## src/rtl/ov7670_stream_gen.sv

```systemverilog
// OV7670-style camera stream generator: PCLK at clk/2, VSYNC/HREF framing and RGB565
// test patterns, with all framing and data outputs launched on the PCLK falling edge.
module ov7670_stream_gen #(
    parameter int unsigned H_ACTIVE = 180,
    parameter int unsigned V_ACTIVE = 120,
    parameter int unsigned H_BLANK  = 144,
    parameter int unsigned VS_LINES = 3,
    parameter int unsigned V_BACK   = 17,
    parameter int unsigned V_FRONT  = 10
) (
    input  logic        clk,
    input  logic        rst,
    input  logic        enable,
    input  logic [1:0]  pattern_sel,
    input  logic [15:0] solid_color,
    output logic        PCLK,
    output logic        VSYNC,
    output logic        HREF,
    output logic [7:0]  D,
    output logic        busy,
    output logic        frame_done
);

    localparam int unsigned LINE_BYTES = 2 * H_ACTIVE + H_BLANK;
    localparam int unsigned HREF_BYTES = 2 * H_ACTIVE;
    localparam int unsigned MAX_A      = (VS_LINES > V_BACK) ? VS_LINES : V_BACK;
    localparam int unsigned MAX_B      = (V_ACTIVE > V_FRONT) ? V_ACTIVE : V_FRONT;
    localparam int unsigned MAX_LINES  = (MAX_A > MAX_B) ? MAX_A : MAX_B;
    localparam int unsigned BAR_W      = (H_ACTIVE / 8 > 0) ? H_ACTIVE / 8 : 1;
    localparam int unsigned COL_W      = $clog2(LINE_BYTES + 1);
    localparam int unsigned LINE_W     = $clog2(MAX_LINES + 1);
    localparam int unsigned X_W        = $clog2(LINE_BYTES + 1);
    localparam int unsigned BARP_W     = $clog2(BAR_W + 1);

    typedef enum logic [2:0] {
        S_IDLE,
        S_VSYNC,
        S_VBACK,
        S_ACTIVE,
        S_VFRONT
    } state_t;

    state_t              state_q, state_d;
    logic                pclk_q, pclk_d;
    logic [COL_W-1:0]    col_q, col_d;
    logic [LINE_W-1:0]   line_q, line_d;
    logic [X_W-1:0]      x_q, x_d;
    logic [BARP_W-1:0]   bar_pos_q, bar_pos_d;
    logic [3:0]          bar_idx_q, bar_idx_d;
    logic [1:0]          pat_q, pat_d;
    logic                vsync_q, vsync_d;
    logic                href_q, href_d;
    logic [7:0]          data_q, data_d;
    logic                busy_q, busy_d;
    logic                frame_done_q, frame_done_d;

    logic [LINE_W-1:0]   line_end;
    logic                col_last;
    logic                line_last;
    logic [15:0]         color;
    logic [4:0]          x5;
    logic [5:0]          y6;

    always_ff @(posedge clk) begin
        if (rst) begin
            state_q      <= S_IDLE;
            pclk_q       <= 1'b0;
            col_q        <= '0;
            line_q       <= '0;
            x_q          <= '0;
            bar_pos_q    <= '0;
            bar_idx_q    <= '0;
            pat_q        <= '0;
            vsync_q      <= 1'b0;
            href_q       <= 1'b0;
            data_q       <= 8'h00;
            busy_q       <= 1'b0;
            frame_done_q <= 1'b0;
        end else begin
            state_q      <= state_d;
            pclk_q       <= pclk_d;
            col_q        <= col_d;
            line_q       <= line_d;
            x_q          <= x_d;
            bar_pos_q    <= bar_pos_d;
            bar_idx_q    <= bar_idx_d;
            pat_q        <= pat_d;
            vsync_q      <= vsync_d;
            href_q       <= href_d;
            data_q       <= data_d;
            busy_q       <= busy_d;
            frame_done_q <= frame_done_d;
        end
    end

    always_comb begin
        state_d      = state_q;
        pclk_d       = pclk_q;
        col_d        = col_q;
        line_d       = line_q;
        x_d          = x_q;
        bar_pos_d    = bar_pos_q;
        bar_idx_d    = bar_idx_q;
        pat_d        = pat_q;
        vsync_d      = vsync_q;
        href_d       = href_q;
        data_d       = data_q;
        busy_d       = busy_q;
        frame_done_d = 1'b0;
        color        = 16'h0000;
        x5           = 5'(x_d);
        y6           = 6'(line_d);

        case (state_q)
            S_VSYNC:  line_end = LINE_W'(VS_LINES - 1);
            S_VBACK:  line_end = LINE_W'(V_BACK - 1);
            S_ACTIVE: line_end = LINE_W'(V_ACTIVE - 1);
            S_VFRONT: line_end = LINE_W'(V_FRONT - 1);
            default:  line_end = '0;
        endcase
        col_last  = (col_q == COL_W'(LINE_BYTES - 1));
        line_last = (line_q == line_end);

        // In IDLE an enable arms one PCLK high phase so the frame opens on a falling edge
        if (state_q == S_IDLE) begin
            pclk_d = pclk_q ? 1'b0 : enable;
        end else begin
            pclk_d = ~pclk_q;
        end

        if (!pclk_q) begin
            frame_done_d = (state_q == S_VFRONT) && col_last && line_last;
        end else begin
            if (state_q == S_IDLE) begin
                state_d = S_VSYNC;
                col_d   = '0;
                line_d  = '0;
                pat_d   = pattern_sel;
            end else begin
                col_d = col_last ? '0 : col_q + COL_W'(1);
                if (col_last) begin
                    line_d = line_last ? '0 : line_q + LINE_W'(1);
                    if (line_last) begin
                        case (state_q)
                            S_VSYNC:  state_d = S_VBACK;
                            S_VBACK:  state_d = S_ACTIVE;
                            S_ACTIVE: state_d = S_VFRONT;
                            S_VFRONT: begin
                                if (enable) begin
                                    state_d = S_VSYNC;
                                    pat_d   = pattern_sel;
                                end else begin
                                    state_d = S_IDLE;
                                end
                            end
                            default:  state_d = S_IDLE;
                        endcase
                    end
                end
            end

            // Pixel and bar counters advance on each even byte; bar index saturates at 8 (black)
            if (col_d == '0) begin
                x_d       = '0;
                bar_pos_d = '0;
                bar_idx_d = '0;
            end else if (!col_d[0]) begin
                x_d = x_q + X_W'(1);
                if (bar_idx_q != 4'd8) begin
                    if (bar_pos_q == BARP_W'(BAR_W - 1)) begin
                        bar_pos_d = '0;
                        bar_idx_d = bar_idx_q + 4'd1;
                    end else begin
                        bar_pos_d = bar_pos_q + BARP_W'(1);
                    end
                end
            end

            x5 = 5'(x_d);
            y6 = 6'(line_d);
            case (pat_d)
                2'd0: color = solid_color;
                2'd1: color = {x5, y6, ~x5};
                2'd2: color = (x5[3] ^ y6[3]) ? 16'hFFFF : 16'h0000;
                default: begin
                    case (bar_idx_d)
                        4'd0:    color = 16'hFFFF;
                        4'd1:    color = 16'hFFE0;
                        4'd2:    color = 16'h07FF;
                        4'd3:    color = 16'h07E0;
                        4'd4:    color = 16'hF81F;
                        4'd5:    color = 16'hF800;
                        4'd6:    color = 16'h001F;
                        default: color = 16'h0000;
                    endcase
                end
            endcase

            vsync_d = (state_d == S_VSYNC);
            href_d  = (state_d == S_ACTIVE) && (col_d < COL_W'(HREF_BYTES));
            data_d  = href_d ? (col_d[0] ? color[7:0] : color[15:8]) : 8'h00;
            busy_d  = (state_d != S_IDLE);
        end
    end

    assign PCLK       = pclk_q;
    assign VSYNC      = vsync_q;
    assign HREF       = href_q;
    assign D          = data_q;
    assign busy       = busy_q;
    assign frame_done = frame_done_q;

endmodule

```

## config.mk

```make
export PLATFORM = asap7
export DESIGN_NAME = ov7670_stream_gen
export DESIGN_NICKNAME = d
export VERILOG_FILES = /design/src/rtl/ov7670_stream_gen.sv
export SDC_FILE = /design/constraint.sdc
export NUM_CORES = 1
export LEC_CHECK = 0
export BUFFER_PORTS_ARGS = -buffer_cell BUFx2_ASAP7_75t_R
export CAP_MARGIN = 20
export CELL_PAD_IN_SITES_DETAIL_PLACEMENT = 0
export CELL_PAD_IN_SITES_GLOBAL_PLACEMENT = 1
export CORE_MARGIN = 1.2
export CORE_UTILIZATION = 51
export CORNER = TC
export CTS_CLUSTER_DIAMETER = 8
export DETAILED_ROUTE_END_ITERATION = 7
export HOLD_SLACK_MARGIN = 6.0
export PLACE_DENSITY_LB_ADDON = 0.1
export SLEW_MARGIN = 0
export SYNTH_ARGS = -nofsm -noshare
export SYNTH_HDL_FRONTEND = slang
export SYNTH_SLANG_ARGS = --single-unit
```

## constraint.sdc

```tcl
# times in ps, capacitances in fF
create_clock -name clk -period 1000 [get_ports clk]
set_input_delay 0 -clock clk [delete_from_list [all_inputs] [get_ports clk]]
set_output_delay 0 -clock clk [all_outputs]
set_load 3 [all_outputs]
```

* Word-level counts from Yosys, hierarchy flattened
Cells that the tools add are included.
** Storage, ports and cells
- Bits in registers :: 52
- Input port bits :: 21
- Output and inout bits :: 13
- Word-level logic and storage cells :: 97
** Operators by class
- $add $sub $neg :: 5
- Magnitude comparators :: 1
- Equal/unequal tests :: 21
- Multiplexer cells :: 39
- Bitwise operators :: 3
- Reduce and logical (&&, ||, !) cells :: 13
** Operator list (count)
- $pmux 16 s7 :: 1
- $mux 9 :: 6
- $pmux 16 s3 :: 1
- $mux 7 :: 4
- $pmux 7 s4 :: 1
- $mux 4 :: 5
- $mux 5 :: 4
- $add 9x1->9 const B :: 2
- $mux 16 :: 1
- $mux 8 :: 2
- $eq 4x3->1 const B :: 3
- $mux 2 :: 6
- $mux 3 :: 4
- $pmux 3 s4 :: 1
- $eq 3x2->1 const B :: 3
- $eq 9x9->1 const B :: 1
- $logic_not 9->1 :: 1
- $lt 9x9->1 const B :: 1
- $eq 4x2->1 const B :: 2
- $add 7x1->7 const B :: 1
- $eq 7x7->1 :: 1
- $eq 3x1->1 const B :: 2
- $add 5x1->5 const B :: 1
- $eq 5x5->1 const B :: 1
- other kinds (22) :: 27

* Logic depth before layout (Yosys ltp)
Gate-level depths: netlist (run 1).
- Depth in word-level cells :: 12
- Mapped depth :: 12
- Depth with buffers taken out :: 9

* Worst setup path after synthesis (run 1)
OpenSTA, ideal clock, no wires.
- Path type :: flip-flop to flip-flop
- From :: register col_q[4]
- To :: register data_q[2] (netlist: D[2])
- Setup time :: 20.5 ps
- Data arrival time :: 389.0 ps
- Required time :: 979.5 ps
- Setup slack :: 590.5 ps
- Cell stages (with the launch flop) :: 11
- Buffers on the path :: 2
- Period minus slack after synthesis :: 409.5 ps
- Cell sequence :: DFFHQNx1 -> OR3x1 -> OR4x2 -> OR5x1 -> AO32x1 -> BUFx4f -> BUFx4f -> NAND3x1 -> OA21x2 -> AO21x1 -> AO32x1
** Between the ends
- Longest elaborated chain between the ends :: 12
- Elaborated cells on any way between the ends :: 41
- Classes of those cells :: add/sub: 1; order compare: 1; eq/ne: 10; mux: 23; bitwise: 2; reduce/logical: 4
** RTL lines
- start, declared :: RTL line 45 : logic [COL_W-1:0] col_q, col_d;
- start signal, assigned :: RTL line 82 : col_q <= col_d;
- $add 9x1->9 or $eq 9x9->1 (tied branches) :: RTL line 140, 121
- $mux 9 :: RTL line 140 : col_d = col_last ? '0 : col_q + COL_W'(1);
- $mux 9 :: RTL line 134 : if (state_q == S_IDLE) begin
- $mux 9 :: RTL line 131 : if (!pclk_q) begin
- $logic_not 9->1 (tied with other cells) :: RTL line 163 : if (col_d == '0) begin
- $mux 4 or $mux 9 (tied branches) :: RTL line 163
- $mux 4 or $mux 9 (tied branches) :: RTL line 131
- $eq 4x3->1 (tied with other cells) :: RTL line 186 : case (bar_idx_d)
- $pmux 16 s7 or $mux 16 (tied branches) :: RTL line 186, 184
- $pmux 16 s3 :: RTL line 181 : case (pat_d)
- $mux 8 :: RTL line 201 : data_d = href_d ? (col_d[0] ? color[7:0] : color[15:8]) : 8'h00;
- $mux 8 (*) :: RTL line 201
- end signal, assigned :: RTL line 90 : data_q <= data_d;
- end, declared :: RTL line 53 : logic [7:0] data_q, data_d;
Mark *: on every way between the ends. The rest lies on a longest branch, timed or not. The select of a mux whose other input is x is not followed.
A chain may end at the register's enable or synchronous reset.

* Worst setup path after layout (run 1)
- From :: register state_q[2]
- To :: register data_q[2] (netlist: D[2])
** Between the ends
- Longest elaborated chain between the ends :: 12
- Elaborated cells on any way between the ends :: 50
- Classes of those cells :: order compare: 1; eq/ne: 14; mux: 28; bitwise: 2; reduce/logical: 5
** RTL lines
- start, declared :: RTL line 43 : state_t state_q, state_d;
- start signal, assigned :: RTL line 80 : state_q <= state_d;
- $eq 3x3->1 (tied with other cells) :: RTL line 114, 144
- $pmux 7 s4 :: RTL line 114 : case (state_q)
- $eq 7x7->1 :: RTL line 122 : line_last = (line_q == line_end);
- $mux 7 :: RTL line 142 : line_d = line_last ? '0 : line_q + LINE_W'(1);
- $mux 7 :: RTL line 141 : if (col_last) begin
- $mux 7 :: RTL line 134
- $mux 7 :: RTL line 131
- $xor 1x1->1 :: RTL line 184 : 2'd2: color = (x5[3] ^ y6[3]) ? 16'hFFFF : 16'h0000;
- $mux 16 :: RTL line 184
- $pmux 16 s3 :: RTL line 181
- $mux 8 :: RTL line 201
- $mux 8 (*) :: RTL line 201
Marked as above.

==> results.md, run 1 <==
Outcome:
- The run finished with clean final reports.

Cells and area:
- The library cells used most frequently in the layout, excluding fill and tap cells, are BUFx2_ASAP7_75t_R, INVx1_ASAP7_75t_R, DFFHQNx1_ASAP7_75t_R.
- The final layout net count is 481.
- The fraction of layout cells with a size suffix above 1 is 0.299.
- The layout-stage area growth over the synthesis result is 9.47%.
- The library cell used most frequently in the layout, excluding fill and tap cells, is BUFx2_ASAP7_75t_R.
- The final standard cell area without fillers is 54.6 µm².
- The core occupancy in the finished layout is 0.572.
- The number of antenna diodes in the final layout is 0.

Setup path:
- The number of logic stages on the critical path including buffering is 10.
- The worst register-to-register path has a setup slack of 400 ps.
- Together, buffers and inverters on the worst path number 2.
- On the critical path, the stage with the largest delay is an instance of AO32x1_ASAP7_75t_R.
- In this design, the largest share of critical-path delay is due to compound AO/OA/AOI/OAI gates.
- The endpoint of the most critical register-to-register path is D[2].
- For the worst setup path, the data arrival time is 663 ps.
- Data on the critical path is required at its endpoint by 1063 ps.
- The type of the worst setup path is flop to flop.
- STA classifies the critical path startpoint as a flop.
- The type of element capturing the critical path is a flop.
- The worst register-to-register path begins at state_q[2].
- The most critical setup path has its startpoint at state_q[2].
- The top fanout value on the critical path is 27.
- Measured in cells, the most critical reg-to-reg path has a length of 10.
- The critical path goes through INVx1, MAJx2, AOI221x1, OR5x1, AO32x1, AOI221x1, OR3x1, AO21x1, AO32x1, BUFx2.
- The last element of the critical path is D[2].
- The peak per-stage delay on the critical path is 116 ps.

Routing:
- The first-pass detailed-route iteration total is 4.
- The number of nets with antenna violations after routing is 0.
- Dividing the detail-routed wire length by the instance count gives 2.05 µm.
- After detailed routing, the total wire length is 1.09 mm.
- The detailed router placed 4,019 vias in this run.
- Dividing the detail-routed via count by the number of cells gives 7.54.
- In the detailed route, the total length drawn on M4 is 85 µm.
- The detailed router put a total of 447 µm of wire on M2.
- Wire segments on M3 add up to 536 µm in the final route.
- The number of design rule violations left after detail routing is 0.
- The number of design-rule violations left by the first detailed-router iteration is 69.

Clock tree:
- CTS placed an instance of BUFx2_ASAP7_75t_R at the clock tree root.
- TritonCTS built the clock tree.
- The clock network latency to the later pin of the worst-skew pair is 61 ps.
- The total clock sinks is 48.
- Once the clock tree was built, the resizer swapped 0 gates to a different size.
- The clock input transition at the sequential cells of the worst setup and hold paths is 50 ps.
- The maximum clock path buffer count is 2.
- CTS built an H-tree with a depth of 2.
- The number of buffers created by CTS is 5.

Timing:
- The count of final hold-check violations came to 0.
- The relative slew slack is 0.330.
- Timing would allow up to 1670 MHz.
- The final critical path time including I/O delays and setup is 600 ps.
- Setup violations remaining at the end of the flow were counted as 0.
- The number of slew-limit violations in the final report is 0.
- In the finished design, the share of the clock period the worst path needs comes to 0.600.
- Hold timing on the final database bottoms out at a slack of 9.46 ps.
- Setup repair after global routing left no endpoint under its margin.
- The total negative setup slack is 0 ps.
- Clock skew on the completed layout was measured at 6.98 ps.
- For the pin with the worst max-slew slack, the measured transition is 214 ps.

Yosys:
- A synthesized cell averages 0.119 µm².
- The number of nets handed over by synthesis was 441.
- The cell count after synthesis came out at 420.
- The synthesized netlist occupies a cell area of 49.9 µm².
- Of the synthesized area, sequential elements account for 0.280.
- The post-synthesis share of cell area spent on xor and xnor gates is 0.0386.
- The count of synthesis-stage warnings from yosys is 1.
- Sorting the synthesized cells by area gives the leading types as DFFHQNx1_ASAP7_75t_R, AO21x1_ASAP7_75t_R, INVx1_ASAP7_75t_R.
- Of the total synthesized cell area, the portion taken by AND, OR, NAND and NOR gates is 0.303.
- The largest area contributor in the netlist is DFFHQNx1_ASAP7_75t_R.
- The area fraction in compound gates after synthesis is 0.280.
- The share of synthesized area in the top cell type comes to 0.280.
- The combinational family with the most area after synthesis is simple AND/OR/NAND/NOR gates.
- The number of distinct library cells after synthesis is 37.
- The synthesized design contains 48 register bits.
- Of the total synthesized cell area, the portion taken by full adders, half adders and majority gates is 0.00263.

Floorplanning:
- The core area is 95.5 µm².
- The die area is 151 µm².
- The number of placed I/O pins is 34.
- In this run the horizontal extent of the chip is 12.3 µm.
- The die is 12.3 µm tall.
- The number of standard-cell rows in the floorplan is 36.
- The starting utilization of the core area is 0.522.

Power:
- The static leakage is 49.5 nW.
- VDD sags by at most 0.826 mV.
- For this design the ratio of total power to cell area is 2040 mW/mm².

GRT:
- The pin count of the biggest net entering global routing is 28.
- The via count of the first global-routing pass is 3,623.
- Global routing finished with a remaining overflow of 0.
- The global-route total usage across every layer is 0.0880.
- The wire length of the first global-routing pass is 1.75 mm.

Placement:
- The congestion estimate from routability-driven global placement came to 0.587.
- The number of buffers added on ports is 33.
- The instance area at placement is 52.3 µm².
- The wire-length estimate of the detail-placed layout is 783 µm.

Flow run:
- Max-cap violations in this run came to 0.

Worst hold path:
- The tightest min-delay check is of the input port to flop type.
[layer usage]
metal	global-route usage	up-vias	share of wire
M6	0	0	0
M7	0	-	0
M1	-	1583	-
M3	0.182	217	0.49
M5	0.0194	0	0.021
M4	0.0164	29	0.078
M2	0.207	2190	0.41
[synthesized netlist by cell type, drive strengths merged]
cell type and instances:
OAI21 13, AO21 30, INV 58, BUF 25, OAI22 4, AOI211 1, AND5 3, OA21 23
NAND2 23, OR4 14, AND4 8, OR5 9, AOI221 4, MAJ 1, NOR2 23, AND2 16
OA211 7, AO221 6, OR3 20, AO32 18, AO22 2, AO31 3, NOR3 3, DFFHQN 48
AOI21 10, OR2 7, NAND3 8, AND3 21, XOR2 1, XNOR2 11
[what timing repair did]
action | CTS | global route
hold buffers | 24 | 0
setup buffers | 0 | 0
hold endpoints to repair | 21 | 0
endpoints found under the setup margin | 0 | 0
[metrics by stage]
step                      setup slack (ps)  std cells  power (mW)
after floorplan                        591        420      0.0834
after global placement                 441        501      0.0861
after detailed placement               429        501      0.0862
after CTS                              409        533       0.112
after global routing                   383        533       0.115
final                                  400        533       0.112
[power by group]
part,internal (mW),switching [mW],total [mW],leakage [nW]
clock network,0.00643,0.0205,0.0269,0.571
registers,0.0574,0.00105,0.0585,10.5
logic,0.0105,0.0158,0.0263,38.4
[layout make-up]
| cell class | count | area (µm²) |
|---|---|---|
| clock inverters | 3 | 0.219 |
| clock buffers | 5 | 0.365 |
| well taps | 72 | 2.10 |
| flip-flops and latches | 48 | 14.0 |
| fillers | 537 | 40.9 |
| multi-input cells | 289 | 31.2 |
| inverters | 58 | 2.55 |
| repair buffers | 58 | 4.24 |
[worst reg2reg max path, stage delays in order (launching register included)]
cell and delay (ps):
DFFHQNx1_ASAP7_75t_R 110, INVx1_ASAP7_75t_R 56, MAJx2_ASAP7_75t_R 43, AOI221x1_ASAP7_75t_R 27, OR5x1_ASAP7_75t_R 37, AO32x1_ASAP7_75t_R 116, AOI221x1_ASAP7_75t_R 81, OR3x1_ASAP7_75t_R 57
AO21x1_ASAP7_75t_R 27, AO32x1_ASAP7_75t_R 31, BUFx2_ASAP7_75t_R 20
[kinds of logic after synthesis]
family	Yosys count
DFF	48
AOI/OAI and AO/OA	121
buffers and inverters	83
and+or+nand+nor	155
xor gates and xnor gates	12
adders and majority gates	1
[state kept, by name (all words and copies together) (netlist names)]
signal,cells
D,8
bar_idx_q,4
pat_q,2
x_q,5
col_q,9
state_q,3
line_q,7
bar_pos_q,5
VSYNC,1
HREF,1
busy,1
frame_done,1
PCLK,1
[worst min-delay path by stage]
stage | from | to | slack [ps] | depth (start not counted)
floorplan | rst | line_q[6] | -3 | 1
global placement | enable | PCLK | 34 | 2
detailed placement | enable | PCLK | 34 | 2
CTS | rst | x_q[3] | 6 | 5
global route | rst | x_q[3] | 6 | 5
finish | rst | x_q[3] | 9 | 5
(Power assumes the default switching activity.)
==> run 2, diff against run 1 <==
--- a/config.mk
+++ b/config.mk
@@ -10,7 +10,7 @@
 export CELL_PAD_IN_SITES_DETAIL_PLACEMENT = 0
 export CELL_PAD_IN_SITES_GLOBAL_PLACEMENT = 1
 export CORE_MARGIN = 1.2
-export CORE_UTILIZATION = 51
+export CORE_UTILIZATION = 47
 export CORNER = TC
 export CTS_CLUSTER_DIAMETER = 8
 export DETAILED_ROUTE_END_ITERATION = 7
==> constraint.sdc (replaced) <==
# times in ps, capacitances in fF
create_clock -name clk -period 611 [get_ports clk]
set_input_delay 0 -clock clk [delete_from_list [all_inputs] [get_ports clk]]
set_output_delay 0 -clock clk [all_outputs]
set_load 3 [all_outputs]
==> run 2 against run 1 <==
  * Global-route usage is 0.56 points lower
  * Clock-buffer cell count is 3 higher
  * Largest cell class unchanged
  * First-iteration DRC count is 70% higher
  * Combinational power is 65% higher
  * Register-to-register slack worse by 320 ps
  * Die area is 6.8% higher
  * Clock skew is 0.079 ps lower
  * Critical endpoint is now D[0]
  * Fmax is 12% higher
==> results.md, run 2 (same netlist as run 1, synthesis figures left out) <==
Cells and area:
- The library cells used most frequently in the layout, excluding fill and tap cells, are BUFx2_ASAP7_75t_R, INVx1_ASAP7_75t_R, DFFHQNx1_ASAP7_75t_R.
- Fill cells in the final layout number 574.
- 0 antenna diodes ended up in the layout.
- The core occupancy in the finished layout is 0.543.
- Of the cells placed in the final design, the portion with a size suffix greater than 1 is 0.302.
- The most common cell after layout, fill and taps aside is BUFx2_ASAP7_75t_R.
- The area occupied by multi-input gates is 31.2 µm².
- The top register by number of flip-flops is col_q.
- The layout-stage area growth over the synthesis result is 11.5%.
- The number of flip-flops in the largest register is 9.
- Summing all flip-flop and latch instances after layout gives 14.0 µm².
- The net count of the finished layout is 483.

Routing:
- In this run the remaining antenna-violating nets after routing total 0.
- The first-pass detailed-route iteration total is 4.
- The detailed router finished its first iteration with 117 violations.
- The per-cell routed wire length is 2.06 µm.
- The number of design rule violations left after detail routing is 0.
- Across all layers, the routed design uses 3,978 vias.
- The detail-routed via count per cell is 7.41.
- The wire length after detailed routing is 1.10 mm.

Floorplanning:
- The die is 12.7 µm wide.
- In this run the standard cell core region covers 102 µm².
- Row generation in the floorplan step produced 37 rows.
- The floorplan step defined a die boundary enclosing 161 µm².
- The die is 12.7 µm tall.
- In this run the count of I/O pins placed on the die edge is 34.
- The starting utilization of the core area is 0.487.

Placement:
- After legalization and detailed placement, the total HPWL measured 804 µm.
- Input and output buffers added on the ports amount to 33.
- At the end of routability-driven placement, the weighted congestion stood at 0.554.

Setup path:
- The endpoint identified for the worst register-to-register timing path is D[0].
- Counting buffers and inverters, the worst setup path is 11 cells deep.
- The type of the worst setup path is flop to flop.
- The reg2reg setup slack is 76 ps.
- The cell with the largest stage delay on the worst path is DFFHQNx1_ASAP7_75t_R.
- The number of buffer and inverter instances along the worst setup path is 3.
- The length in cells of the worst reg-to-reg path is 11.
- The type of element launching the critical path is a flop.
- The type of element capturing the critical path is a flop.
- On the worst path, the slowest cell contributes a delay of 103 ps.
- The dominant delay contributor by cell family on the critical path is simple AND/OR/NAND/NOR gates.
- The worst reg2reg path startpoint is state_q[2].
- The signal on the critical path passes through INVx1, MAJx2, AOI221x1, OR5x1, AO32x1, BUFx3, AND4x2, OR3x1, AO221x1, AO32x1, BUFx2.
- The last element of the critical path is D[0].
- Data on the critical path is required at its endpoint by 672 ps.
- The launch point of the critical path is state_q[2].
- The dominant cell type by count on the critical path is AO32x1_ASAP7_75t_R.
- In this run the worst path has a maximum fanout of 26.
- STA puts the critical path data arrival time at 596 ps.

Timing:
- The total negative setup slack is 0 ps.
- The worst pin sits at a relative slew slack of 0.577.
- Counting I/O delays and the setup requirement, the final critical path takes 535 ps.
- The number of failing setup endpoints in the final timing report is 0.
- Setup repair after global routing left no endpoint under its margin.
- Based on the critical path, the design can be clocked at up to 1870 MHz.
- The slew at the pin with the worst max-slew slack is 135 ps.
- Dividing the final minimum period by the clock period gives 0.875.
- On the final layout, the worst clock skew is 6.90 ps.
- The count of final hold-check violations is 0.
- The number of slew-limit violations in the final report was 0.

GRT:
- The sum of overflow across all layers after global routing is 0.
- Entering global routing, the biggest net connects 27 pins.
- The via count of the first global-routing pass is 3,627.
- For this run, the total global-route usage over all layers was measured as 0.0824.
- The wire length of the first global-routing pass is 1.76 mm.

Clock tree:
- Post-CTS repair changed the size of 0 cells.
- The clock root buffer master is BUFx2_ASAP7_75t_R.
- The quantity of hold-fixing buffers added after cts is 24.
- In this run the deepest clock path goes through 2 buffers.
- The clock network latency to the later pin of the worst-skew pair is 61 ps.
- The H-tree was split into 2 levels.
- The CTS tree is built.
- The number of clock buffers added by TritonCTS is 5.
- The buffers inserted during post-CTS setup optimization is 0.
- The clock input transition at the sequential cells of the worst setup and hold paths is 48 ps.
- Counting every sink on the clock net gives 48.

Power:
- The total chip power is 0.216 mW.
- Dividing total power by cell area gives a power density of 3880 mW/mm².
- Across the VDD grid, the largest voltage drop is 1.70 mV.
- In this run the static leakage power is 51.1 nW.

Outcome:
- The flow ran to the end, and the final reports show no timing, DRC or antenna violations.

Worst hold path:
- The class of the most critical hold timing path is input port to flop.

Flow run:
- The tool flagged a number of max-cap violations equal to 0.
==> run 2: cell count changes in the layout (fill, tap and decap cells not counted), sizes merged <==
cell | previous run | this run
BUF | 63 | 68
INV | 61 | 58
==> run 2: worst reg2reg max path, delay by kind of cell (launching register included) <==
family	cells	stage delay (ps)
AOI/OAI and AO/OA	4	132
adders and majority gates	1	39
buffers and inverters	3	119
DFF	1	103
and+or+nand+nor	3	143
==> run 2: report_power, final <==
| group | total (mW) | switching, mW | internal (mW) |
|---|---|---|---|
| Sequential | 0.0957 | 0.00168 | 0.0940 |
| Combinational | 0.0435 | 0.0260 | 0.0174 |
| Clock | 0.0769 | 0.0332 | 0.0437 |
==> run 2: how the worst min path moves through the flow <==
stage / startpoint / end / slack [ps] / cells past startpoint
CTS: solid_color[7] / D[7] / 7 / 6
global placement: enable / PCLK / 35 / 2
finish: solid_color[7] / D[7] / 7 / 6
global route: enable / PCLK / 9 / 5
detailed placement: enable / PCLK / 34 / 2
floorplan: rst / line_q[6] / -3 / 1
==> run 2: metal layers <==
layer	share of wire	wire length [µm]	GRT usage	vias up
M1	-	-	-	1587
M2	0.40	444	0.194	2165
M3	0.49	545	0.170	199
M4	0.080	88	0.0160	27
M5	0.023	25	0.0190	0
M6	0	0	0	0
M7	0	0	0	-
==> run 2: final cells by class <==
| type | instances | area share |
|---|---|---|
| tap | 74 | 0.0388 |
| clock buffer | 8 | 0.0244 |
| multi-input combinational | 289 | 0.560 |
| inverter | 58 | 0.0459 |
| timing repair buffer | 60 | 0.0794 |
| sequential | 48 | 0.252 |
==> run 2: stage by stage <==
stage / std cells / worst slack [ps] / area [µm²] / hold WS [ps]
5_1_grt: 537 / 65.0 / 55.6 / 8.70
3_3_place_gp: 505 / 119 / 52.5 / 34.6
3_5_place_dp: 505 / 112 / 52.5 / 34.3
2_1_floorplan: 420 / 202 / 49.9 / -2.84
4_1_cts: 537 / 86.3 / 55.6 / 6.72
6_report: 537 / 76.4 / 55.6 / 6.89
